## src/rtl/muldiv_ctrl.sv

```systemverilog
// muldiv_ctrl - sequencing controller for the shared iterative multiplier /
// divider of the M-extension execute path. Takes one M-type op at a time,
// hands magnitudes to the arithmetic units, fixes up sign and RISC-V
// divide corner cases, and returns a one-cycle writeback pulse.
//
// Build option: define MULDIV_FAST_ZERO_EN to resolve divide-by-zero and
// signed-overflow divides in the controller itself (IDLE -> RESP) without
// ever raising div_req_o. Without it every divide goes through the divider
// and the same override is applied when div_ready_i returns.
module muldiv_ctrl #(
    parameter int XLEN = 32
) (
    input  logic              clk_i,
    input  logic              rst_i,
    input  logic              issue_valid_i,
    output logic              issue_ready_o,
    input  logic [2:0]        issue_funct3_i,
    input  logic [XLEN-1:0]   issue_op1_i,
    input  logic [XLEN-1:0]   issue_op2_i,
    input  logic [4:0]        issue_rd_i,
    input  logic              flush_i,
    output logic              stall_o,
    output logic              mul_req_o,
    output logic [XLEN-1:0]   mul_a_o,
    output logic [XLEN-1:0]   mul_b_o,
    input  logic              mul_ready_i,
    input  logic [2*XLEN-1:0] mul_result_i,
    output logic              div_req_o,
    output logic [XLEN-1:0]   div_a_o,
    output logic [XLEN-1:0]   div_b_o,
    output logic              div_is_q_o,
    input  logic              div_ready_i,
    input  logic [XLEN-1:0]   div_result_i,
    output logic              wb_valid_o,
    output logic [4:0]        wb_rd_o,
    output logic [XLEN-1:0]   wb_data_o
);

    typedef enum logic [2:0] {
        ST_IDLE     = 3'd0,
        ST_MUL_WAIT = 3'd1,
        ST_DIV_WAIT = 3'd2,
        ST_DRAIN    = 3'd3,
        ST_RESP     = 3'd4
    } state_t;

    // Two's complement negate at operand width.
    function automatic logic [XLEN-1:0] neg_x(input logic [XLEN-1:0] v);
        return ~v + XLEN'(1'b1);
    endfunction

    // Two's complement negate at product width.
    function automatic logic [2*XLEN-1:0] neg_w(input logic [2*XLEN-1:0] v);
        return ~v + (2*XLEN)'(1'b1);
    endfunction

    // RISC-V divide corner cases override whatever the divider produced.
    function automatic logic [XLEN-1:0] div_fix(
        input logic [2:0]      f,
        input logic            zero,
        input logic            ovf,
        input logic [XLEN-1:0] op1,
        input logic [XLEN-1:0] res
    );
        logic [XLEN-1:0] r;
        if (zero) begin
            r = f[1] ? op1 : {XLEN{1'b1}};
        end else if (ovf) begin
            r = f[1] ? {XLEN{1'b0}} : {1'b1, {(XLEN-1){1'b0}}};
        end else begin
            r = res;
        end
        return r;
    endfunction

    state_t            state_r;
    logic              ready_r;
    logic              mul_req_r;
    logic              div_req_r;
    logic              div_is_q_r;
    logic [XLEN-1:0]   mul_a_r;
    logic [XLEN-1:0]   mul_b_r;
    logic [XLEN-1:0]   div_a_r;
    logic [XLEN-1:0]   div_b_r;
    logic              wb_valid_r;
    logic [4:0]        wb_rd_r;
    logic [XLEN-1:0]   wb_data_r;
    logic [2:0]        funct3_r;
    logic [4:0]        rd_r;
    logic              op1_neg_r;
    logic              op2_neg_r;
    logic              div_zero_r;
    logic              ovf_r;
    logic [XLEN-1:0]   op1_raw_r;

    logic              accept_s;
    logic              is_div_s;
    logic              op1_signed_s;
    logic              op2_signed_s;
    logic              op1_neg_s;
    logic              op2_neg_s;
    logic [XLEN-1:0]   a_mag_s;
    logic [XLEN-1:0]   b_mag_s;
    logic              div_zero_s;
    logic              ovf_s;
    logic              fast_s;
    logic [2*XLEN-1:0] prod_adj_s;
    logic [XLEN-1:0]   mul_res_s;
    logic [XLEN-1:0]   div_sgn_s;
    logic [XLEN-1:0]   div_res_s;

    // Decode the presented op: signedness, magnitudes and corner-case flags.
    always_comb begin
        op1_signed_s = 1'b0;
        op2_signed_s = 1'b0;
        case (issue_funct3_i)
            3'd1, 3'd4, 3'd6: begin
                op1_signed_s = 1'b1;
                op2_signed_s = 1'b1;
            end
            3'd2: begin
                op1_signed_s = 1'b1;
                op2_signed_s = 1'b0;
            end
            default: begin
                op1_signed_s = 1'b0;
                op2_signed_s = 1'b0;
            end
        endcase
        is_div_s   = issue_funct3_i[2];
        accept_s   = issue_valid_i & ready_r & ~flush_i;
        op1_neg_s  = op1_signed_s & issue_op1_i[XLEN-1];
        op2_neg_s  = op2_signed_s & issue_op2_i[XLEN-1];
        a_mag_s    = op1_neg_s ? neg_x(issue_op1_i) : issue_op1_i;
        b_mag_s    = op2_neg_s ? neg_x(issue_op2_i) : issue_op2_i;
        div_zero_s = (issue_op2_i == {XLEN{1'b0}});
        ovf_s      = op1_signed_s & is_div_s
                   & (issue_op1_i == {1'b1, {(XLEN-1){1'b0}}})
                   & (issue_op2_i == {XLEN{1'b1}});
`ifdef MULDIV_FAST_ZERO_EN
        fast_s     = is_div_s & (div_zero_s | ovf_s);
`else
        fast_s     = 1'b0;
`endif
    end

    // Sign-correct the unit results for the op held in the registers.
    always_comb begin
        prod_adj_s = (op1_neg_r ^ op2_neg_r) ? neg_w(mul_result_i) : mul_result_i;
        if (funct3_r == 3'd0) begin
            mul_res_s = mul_result_i[XLEN-1:0];
        end else begin
            mul_res_s = prod_adj_s[2*XLEN-1:XLEN];
        end
        if (funct3_r[1]) begin
            div_sgn_s = op1_neg_r ? neg_x(div_result_i) : div_result_i;
        end else begin
            div_sgn_s = (op1_neg_r ^ op2_neg_r) ? neg_x(div_result_i) : div_result_i;
        end
        div_res_s = div_fix(funct3_r, div_zero_r, ovf_r, op1_raw_r, div_sgn_s);
    end

    // Control FSM with registered handshakes, operands and writeback.
    always_ff @(posedge clk_i) begin
        if (!rst_i) begin
            state_r    <= ST_IDLE;
            ready_r    <= 1'b0;
            mul_req_r  <= 1'b0;
            div_req_r  <= 1'b0;
            div_is_q_r <= 1'b0;
            mul_a_r    <= {XLEN{1'b0}};
            mul_b_r    <= {XLEN{1'b0}};
            div_a_r    <= {XLEN{1'b0}};
            div_b_r    <= {XLEN{1'b0}};
            wb_valid_r <= 1'b0;
            wb_rd_r    <= 5'd0;
            wb_data_r  <= {XLEN{1'b0}};
            funct3_r   <= 3'd0;
            rd_r       <= 5'd0;
            op1_neg_r  <= 1'b0;
            op2_neg_r  <= 1'b0;
            div_zero_r <= 1'b0;
            ovf_r      <= 1'b0;
            op1_raw_r  <= {XLEN{1'b0}};
        end else begin
            wb_valid_r <= 1'b0;
            case (state_r)
                ST_IDLE: begin
                    ready_r <= 1'b1;
                    if (accept_s) begin
                        ready_r    <= 1'b0;
                        funct3_r   <= issue_funct3_i;
                        rd_r       <= issue_rd_i;
                        op1_neg_r  <= op1_neg_s;
                        op2_neg_r  <= op2_neg_s;
                        div_zero_r <= div_zero_s;
                        ovf_r      <= ovf_s;
                        op1_raw_r  <= issue_op1_i;
                        if (fast_s) begin
                            state_r    <= ST_RESP;
                            wb_valid_r <= 1'b1;
                            wb_rd_r    <= issue_rd_i;
                            wb_data_r  <= div_fix(issue_funct3_i, div_zero_s, ovf_s,
                                                  issue_op1_i, {XLEN{1'b0}});
                        end else if (is_div_s) begin
                            state_r    <= ST_DIV_WAIT;
                            div_req_r  <= 1'b1;
                            div_a_r    <= a_mag_s;
                            div_b_r    <= b_mag_s;
                            div_is_q_r <= ~issue_funct3_i[1];
                        end else begin
                            state_r   <= ST_MUL_WAIT;
                            mul_req_r <= 1'b1;
                            mul_a_r   <= a_mag_s;
                            mul_b_r   <= b_mag_s;
                        end
                    end
                end
                ST_MUL_WAIT: begin
                    if (mul_ready_i) begin
                        mul_req_r <= 1'b0;
                        if (flush_i) begin
                            state_r <= ST_IDLE;
                            ready_r <= 1'b1;
                        end else begin
                            state_r    <= ST_RESP;
                            wb_valid_r <= 1'b1;
                            wb_rd_r    <= rd_r;
                            wb_data_r  <= mul_res_s;
                        end
                    end else if (flush_i) begin
                        state_r <= ST_DRAIN;
                    end
                end
                ST_DIV_WAIT: begin
                    if (div_ready_i) begin
                        div_req_r <= 1'b0;
                        if (flush_i) begin
                            state_r <= ST_IDLE;
                            ready_r <= 1'b1;
                        end else begin
                            state_r    <= ST_RESP;
                            wb_valid_r <= 1'b1;
                            wb_rd_r    <= rd_r;
                            wb_data_r  <= div_res_s;
                        end
                    end else if (flush_i) begin
                        state_r <= ST_DRAIN;
                    end
                end
                ST_DRAIN: begin
                    // The unit still owns the request; wait for it, then drop the result.
                    if ((mul_req_r & mul_ready_i) | (div_req_r & div_ready_i)) begin
                        mul_req_r <= 1'b0;
                        div_req_r <= 1'b0;
                        state_r   <= ST_IDLE;
                        ready_r   <= 1'b1;
                    end
                end
                ST_RESP: begin
                    state_r <= ST_IDLE;
                    ready_r <= 1'b1;
                end
                default: begin
                    state_r   <= ST_IDLE;
                    ready_r   <= 1'b0;
                    mul_req_r <= 1'b0;
                    div_req_r <= 1'b0;
                end
            endcase
        end
    end

    // Stall depends on this cycle's flush/valid, so it is formed from state here.
    always_comb begin
        stall_o = rst_i & ~flush_i &
                  (((state_r == ST_IDLE)  & issue_valid_i) |
                   (state_r == ST_MUL_WAIT) |
                   (state_r == ST_DIV_WAIT) |
                   ((state_r == ST_DRAIN) & issue_valid_i));
    end

    assign issue_ready_o = ready_r;
    assign mul_req_o     = mul_req_r;
    assign mul_a_o       = mul_a_r;
    assign mul_b_o       = mul_b_r;
    assign div_req_o     = div_req_r;
    assign div_a_o       = div_a_r;
    assign div_b_o       = div_b_r;
    assign div_is_q_o    = div_is_q_r;
    assign wb_valid_o    = wb_valid_r & ~flush_i;
    assign wb_rd_o       = wb_rd_r;
    assign wb_data_o     = wb_data_r;

endmodule
```

## config.mk

```make
export PLATFORM = asap7
export DESIGN_NAME = muldiv_ctrl
export DESIGN_NICKNAME = d
export VERILOG_FILES = /design/src/rtl/muldiv_ctrl.sv
export SDC_FILE = /design/constraint.sdc
export NUM_CORES = 1
export LEC_CHECK = 0
export CELL_PAD_IN_SITES_DETAIL_PLACEMENT = 0
export CELL_PAD_IN_SITES_GLOBAL_PLACEMENT = 1
export CORE_AREA = 0.5 0.5 20.6 20.8
export CORNER = TC
export DETAILED_ROUTE_END_ITERATION = 7
export DIE_AREA = 0 0 21.1 21.3
export DONT_BUFFER_PORTS = 1
export PLACE_DENSITY = 0.91
export SLEW_MARGIN = 5
export SYNTH_ARGS = -nofsm -noshare
export SYNTH_HDL_FRONTEND = slang
export SYNTH_SLANG_ARGS = --single-unit
```

## constraint.sdc

```tcl
# times in ps, capacitances in fF
create_clock -name clk_i -period 460 [get_ports clk_i]
set_clock_uncertainty 5 [all_clocks]
set_input_delay 0 -clock clk_i [delete_from_list [all_inputs] [get_ports clk_i]]
set_output_delay 0 -clock clk_i [all_outputs]
set_load 5 [all_outputs]
```

==> results of run 1 <==
[state kept, by name (all words and copies together) (netlist names), 5 cells and up]
register	cells
div_a_o	32
div_b_o	32
mul_a_o	32
mul_b_o	32
op1_raw_r	32
wb_data_o	32
rd_r	5
wb_rd_o	5
[power by group through the flow]
stage	Clock, mW	Sequential (mW)	Combinational (mW)
2_1_floorplan	0	0.857	0.996
3_3_place_gp	0	0.872	1.06
3_5_place_dp	0	0.872	1.07
4_1_cts	0.460	0.853	1.20
5_1_grt	0.482	0.859	1.42
6_report	0.462	0.855	1.38
[cells in the mapped netlist, types with 2 or more instances]
cell      number  area share (%)
BUFx2        110             4.1
DFFHQNx1     217              32
AOI221x1       2            0.21
OR4x1         54             2.8
NOR2x1        20            0.90
OR3x1         73             3.3
OA31x2         9             1.0
OA211x2      143             8.5
OAI21x1       16            0.96
OA21x2       135             7.1
AO21x1       125             5.6
XOR2x2        41             3.4
OR5x1         13            0.78
AO32x1        11            0.66
AND4x1        18            0.94
AND2x2        29             1.3
XNOR2x2       66             5.4
AO22x1         4            0.27
AO221x1       16             1.2
NAND2x1      136             6.1
INVx1        198             4.4
AND3x1        40             1.8
OAI22x1        6            0.45
OR2x2         41             1.8
AND5x1         4            0.24
NAND3x1        3            0.25
AOI211x1       3            0.27
AOI21x1       54             3.2
[kinds of logic (layout without fill, tap and decap cells)]
kind of cell / after synthesis / count (layout) / synth area share (%)
adder cells (fa/ha/maj): 1 / 1 / 0.06724
AO/OA/AOI/OAI: 528 / 528 / 29.81
AND/OR/NAND/NOR: 432 / 432 / 20.31
buffers and inverters: 309 / 1014 / 8.592
XOR/XNOR: 107 / 107 / 8.794
flip-flops: 217 / 217 / 32.43
[final cells by class]
cell class | instances | area (um2) | area share, %
Timing Repair Buffer | 770 | 56.75 | 22.28
Clock inverter | 3 | 0.3062 | 0.1202
Sequential cell | 217 | 63.28 | 24.85
Inverter | 198 | 8.661 | 3.401
Clock buffer | 43 | 6.197 | 2.433
Multi-Input combinational cell | 1068 | 115.1 | 45.20
Tap cell | 150 | 4.374 | 1.718
[worst min-delay path: stages]
cell	delay [ps]
BUFx2	16
AO22x1	21
BUFx2	19
OA21x2	23
[stage by stage]
| step | area [um2] | setup WS, ps | utilization (%) | total power [mW] |
|---|---|---|---|---|
| 6_report | 254.7 | 4.591 | 62.77 | 2.701 |
| 5_1_grt | 254.7 | 0.9741 | 62.77 | 2.765 |
| 4_1_cts | 224.8 | 39.68 | 55.42 | 2.509 |
| 3_5_place_dp | 193.3 | 71.62 | 47.65 | 1.939 |
| 3_3_place_gp | 193.3 | 77.42 | 47.65 | 1.932 |
| 2_1_floorplan | 195.1 | 114.0 | - | 1.853 |
[worst min path at each step]
stage,startpoint,end,slack (ps),depth (start not counted)
global placement,issue_op1_i[30],op1_raw_r[30],13,2
global route,mul_result_i[25],wb_data_o[25],-47,4
detailed placement,issue_op1_i[30],op1_raw_r[30],11,2
CTS,mul_result_i[25],wb_data_o[25],-78,2
finish,mul_result_i[25],wb_data_o[25],-41,4
floorplan,issue_op1_i[30],op1_raw_r[30],6,2
[routing by layer]
metal	global-route usage [%]	routed length, um
M2	29.80	1937
M3	27.87	2902
M4	5.180	800
M5	4.151	307
M6	0	0
M7	0	2
==> impl_metrics.env, run 1 <==
export IMPL_status="finished, violations left"
export IMPL_violations="negative hold slack"
export IMPL_reg2reg_to="wb_data_o[8]"
export IMPL_cts_tree="built"
export IMPL_cts_sinks=217
export IMPL_ys_seq_area_share_pct=32.43
export IMPL_hpwl_um=3818
export IMPL_synth_flop_cell="DFFHQNx1"
export IMPL_synth_area_um2=195.1
export IMPL_cts_setup_buffers=0
export IMPL_drc=0
export IMPL_clockRootBuffer="BUFx4"
export IMPL_synthToLayoutAreaGrowth_pct=30.50
export IMPL_crit_arrival_ps=539
export IMPL_cts_path_max_buffers=3
export IMPL_path_cells="INVx1, OR3x1, BUFx2, AO21x1, NAND2x1, OR3x1, AO21x1, OA21x2, BUFx2, BUFx2, BUFx2"
export IMPL_p_int_mw=1.704
export IMPL_dieHeight_um=21.30
export IMPL_htree_levels=1
export IMPL_max_freq_ghz=2.196
export IMPL_endpoint="wb_data_o[8]"
export IMPL_p_seq_share_pct=31.6
export IMPL_post_route_min_period_ps=455.4
export IMPL_hold_ws_ps=-41.15
export IMPL_final_nets=2456
export IMPL_fillCellCount=1922
export IMPL_portBuffers=0
export IMPL_vias=18656
export IMPL_synth_fp_nets=1768
export IMPL_drt_initial_drc_count=516
export IMPL_rows=75
export IMPL_worst_slew_pin_slew_ps=273.9
export IMPL_wl_um=5951
export IMPL_cpPeakStageDelay_ps=100
export IMPL_coreArea_um2=405.7
export IMPL_min_path_type="in2reg"
export IMPL_r2r_cells=11
export IMPL_cts_buffers=27
export IMPL_numPlacedInstances=1652
export IMPL_antenna_cells=0
export IMPL_critPathTopFamily="simple AND/OR/NAND/NOR gates"
export IMPL_setup_viol=0
export IMPL_synth_cell_type_count=35
export IMPL_track_usage_pct=13.72
export IMPL_cp_num_cells=11
export IMPL_synthArstFlopShare_pct=0
export IMPL_start_kind="flop"
export IMPL_crit_top_cell="BUFx2"
export IMPL_r2r_start="state_r[0]"
export IMPL_final_cell_mix="BUFx2, DFFHQNx1, INVx1, OA211x2, NAND2x1"
export IMPL_grt_pass1_vias=14868
export IMPL_fin_crit_sh_pct=99.00
export IMPL_pwr_share_clk_pct=17.1
export IMPL_relSlewSlack_pct=14.39
export IMPL_rsz0062_at_grt="false"
export IMPL_ioPinCount=345
export IMPL_grt_pass1_wl_um=7968
export IMPL_p_sw_uw=996.7
export IMPL_routedWlPerCell_um=2.430
export IMPL_gp_congestion=0.6069
export IMPL_layoutNonFillerInstCount=2449
export IMPL_final_common_cell="BUFx2"
export IMPL_grt_overflow=0
export IMPL_yosys_warnings=1
export IMPL_crit_path_end_kind="flop"
export IMPL_crit_path_start="state_r[0]"
export IMPL_via_per_inst=7.618
export IMPL_synth_area_per_cell_um2=0.1224
export IMPL_cap_viol_max_count=0
export IMPL_rrSetupSlack_ps=5
export IMPL_cp_num_buf_inv=5
export IMPL_cp_max_fo=20
export IMPL_setup_tns_final_ps=0
export IMPL_grt_max_degree=172
export IMPL_ant_nets=0
export IMPL_powerDensity_nw_per_um2=10610
export IMPL_slew_violations=0
export IMPL_firstDrtPassIters=4
export IMPL_switching_share_pct=36.90
export IMPL_hold_buffers=342
export IMPL_critPathRequiredTime_ps=544
export IMPL_dieArea_um2=449.4
export IMPL_hold_viol=18
export IMPL_path_class="reg2reg"
export IMPL_insertion_delay_ps=105
export IMPL_synth_seq_cells=217
export IMPL_ir_drop_v=0.003970
export IMPL_die_x_um=21.10
export IMPL_comb_power_share_pct=51.3
export IMPL_initial_core_util_pct=48.10
export IMPL_cp_slowest_cell="DFFHQNx1"
export IMPL_synth_cells=1594
export IMPL_cts_reportedPaths_clkPinSlew_ps=15
export IMPL_p_leak_nw=241.2
export IMPL_drive_gt1_share_pct=55.85
No activity file was read; power rests on OpenSTA's default activity.
==> inputs of run 2 (changes only) <==
- RECOVER_POWER: unset -> 100
==> run 2 against run 1 <==
Against the previous run: the flow still finishes with violations (negative hold slack); sequential share of layout area about the same; global-route usage unchanged; register-to-register slack about the same; flip-flop and latch count unchanged; critical path depth stayed put.
==> impl_metrics.env, run 2 (synthesized netlist as in run 1, its figures left out) <==
export IMPL_status="finished, violations left"
export IMPL_violations="negative hold slack"
export IMPL_gp_congestion=0.6069
export IMPL_max_freq_ghz=2.196
export IMPL_crit_top_cell="BUFx2"
export IMPL_switching_share_pct=36.90
export IMPL_clockRootBuffer="BUFx4"
export IMPL_ioPinCount=345
export IMPL_hpwl_um=3818
export IMPL_powerDensity_nw_per_um2=10610
export IMPL_multiInputGateArea_um2=115.1
export IMPL_dieHeight_um=21.30
export IMPL_path_cells="INVx1, OR3x1, BUFx2, AO21x1, NAND2x1, OR3x1, AO21x1, OA21x2, BUFx2, BUFx2, BUFx2"
export IMPL_htree_levels=1
export IMPL_cp_max_fo=20
export IMPL_regArea_um2=63.28
export IMPL_insertion_delay_ps=105
export IMPL_synthToLayoutAreaGrowth_pct=30.46
export IMPL_cp_num_buf_inv=5
export IMPL_m2_length_um=1934
export IMPL_wl_m4_um=803
export IMPL_critPathRequiredTime_ps=544
export IMPL_fin_crit_sh_pct=99.00
export IMPL_worst_slew_pin_slew_ps=273.5
export IMPL_track_usage_pct=13.72
export IMPL_wl_um=5951
export IMPL_setup_viol=0
export IMPL_die_x_um=21.10
export IMPL_grt_pass1_vias=14868
export IMPL_slew_violations=0
export IMPL_rows=75
export IMPL_cts_buffers=27
export IMPL_cts_reportedPaths_clkPinSlew_ps=15
export IMPL_rsz0062_at_grt="false"
export IMPL_layoutNonFillerInstCount=2449
export IMPL_final_cell_mix="BUFx2, DFFHQNx1, INVx1, OA211x2, NAND2x1"
export IMPL_path_class="reg2reg"
export IMPL_drive_gt1_share_pct=55.85
export IMPL_antenna_cells=0
export IMPL_min_path_type="in2reg"
export IMPL_crit_arrival_ps=539
export IMPL_post_route_min_period_ps=455.4
export IMPL_numPlacedInstances=1652
export IMPL_drt_initial_drc_count=516
export IMPL_cts_tree="built"
export IMPL_relSlewSlack_pct=14.52
export IMPL_critPathTopFamily="simple AND/OR/NAND/NOR gates"
export IMPL_grt_max_degree=172
export IMPL_crit_path_end_kind="flop"
export IMPL_p_seq_share_pct=31.6
export IMPL_pwr_share_clk_pct=17.1
export IMPL_fillCellCount=1923
export IMPL_dieArea_um2=449.4
export IMPL_hold_ws_ps=-41.15
export IMPL_final_nets=2456
export IMPL_wl_m3_um=2903
export IMPL_cts_path_max_buffers=3
export IMPL_fin_ws_ps=4.591
export IMPL_cp_slowest_cell="DFFHQNx1"
export IMPL_p_sw_uw=996.7
export IMPL_dp_slack_ps=71.62
export IMPL_final_common_cell="BUFx2"
export IMPL_coreArea_um2=405.7
export IMPL_p_leak_nw=240.9
export IMPL_portBuffers=0
export IMPL_ant_nets=0
export IMPL_final_util_pct=62.75
export IMPL_hold_viol=18
export IMPL_cts_sinks=217
export IMPL_cpPeakStageDelay_ps=100
export IMPL_routedWlPerCell_um=2.430
export IMPL_ir_drop_v=0.003970
export IMPL_grt_pass1_wl_um=7968
export IMPL_drc=0
export IMPL_setup_tns_final_ps=0
export IMPL_comb_power_share_pct=51.3
export IMPL_via_per_inst=7.619
export IMPL_start_kind="flop"
export IMPL_cap_viol_max_count=0
export IMPL_vias=18659
export IMPL_initial_core_util_pct=48.10
export IMPL_grt_overflow=0
export IMPL_firstDrtPassIters=4
export IMPL_p_int_mw=1.704
## run 2: changes by cell type in the layout (fill, tap and decap cells not counted)
cell   before  now
BUFx2     758  763
BUFx3      15   10
## run 2: layout make-up
| class | count | area share, % |
|---|---|---|
| clock buffers | 43 | 2.434 |
| clock inverters | 3 | 0.1203 |
| inverters | 198 | 3.402 |
| multi-input cells | 1068 | 45.21 |
| flip-flops and latches | 217 | 24.86 |
| well taps | 150 | 1.718 |
| repair buffers | 770 | 22.26 |
## run 2: final timing paths
kind / end / start / slack, ps / depth (start not counted)
min: wb_data_o[25] / mul_result_i[25] / -41 / 4
min reg2reg: funct3_r[2] / funct3_r[2] / 58 / 1
max: wb_data_o[8] / state_r[0] / 5 / 11
max reg2reg: wb_data_o[8] / state_r[0] / 5 / 11
## run 2: timing repair
item / in CTS / in global routing
endpoints found under the hold margin: 217 / 166
setup buffers: 0 / 0
hold buffers: 342 / 409
## run 2: layer usage
layer	GRT usage (%)	part of all wire, %
M2	29.80	32
M3	27.87	49
M4	5.180	13
M5	4.151	5.2
M6	0	0
M7	0	0.034
## run 2: per-stage QoR
| step | instance area (um2) | total power [mW] |
|---|---|---|
| final | 254.6 | 2.701 |
| after global routing | 254.6 | 2.764 |
| after CTS | 224.8 | 2.509 |
| after detailed placement | 193.3 | 1.939 |
| after global placement | 193.3 | 1.932 |
| after floorplan | 195.1 | 1.853 |
## run 2: power by group through the flow
| stage | clock network (mW) | logic, mW | registers (mW) |
|---|---|---|---|
| 5_1_grt | 0.482 | 1.42 | 0.859 |
| 3_5_place_dp | 0 | 1.07 | 0.872 |
| 4_1_cts | 0.460 | 1.20 | 0.853 |
| 3_3_place_gp | 0 | 1.06 | 0.872 |
| 6_report | 0.462 | 1.38 | 0.855 |
| 2_1_floorplan | 0 | 0.996 | 0.857 |
## run 2: tightest hold or removal path, stage by stage
cell,delay [ps]
BUFx2,16
AO22x1,21
BUFx2,19
OA21x2,23
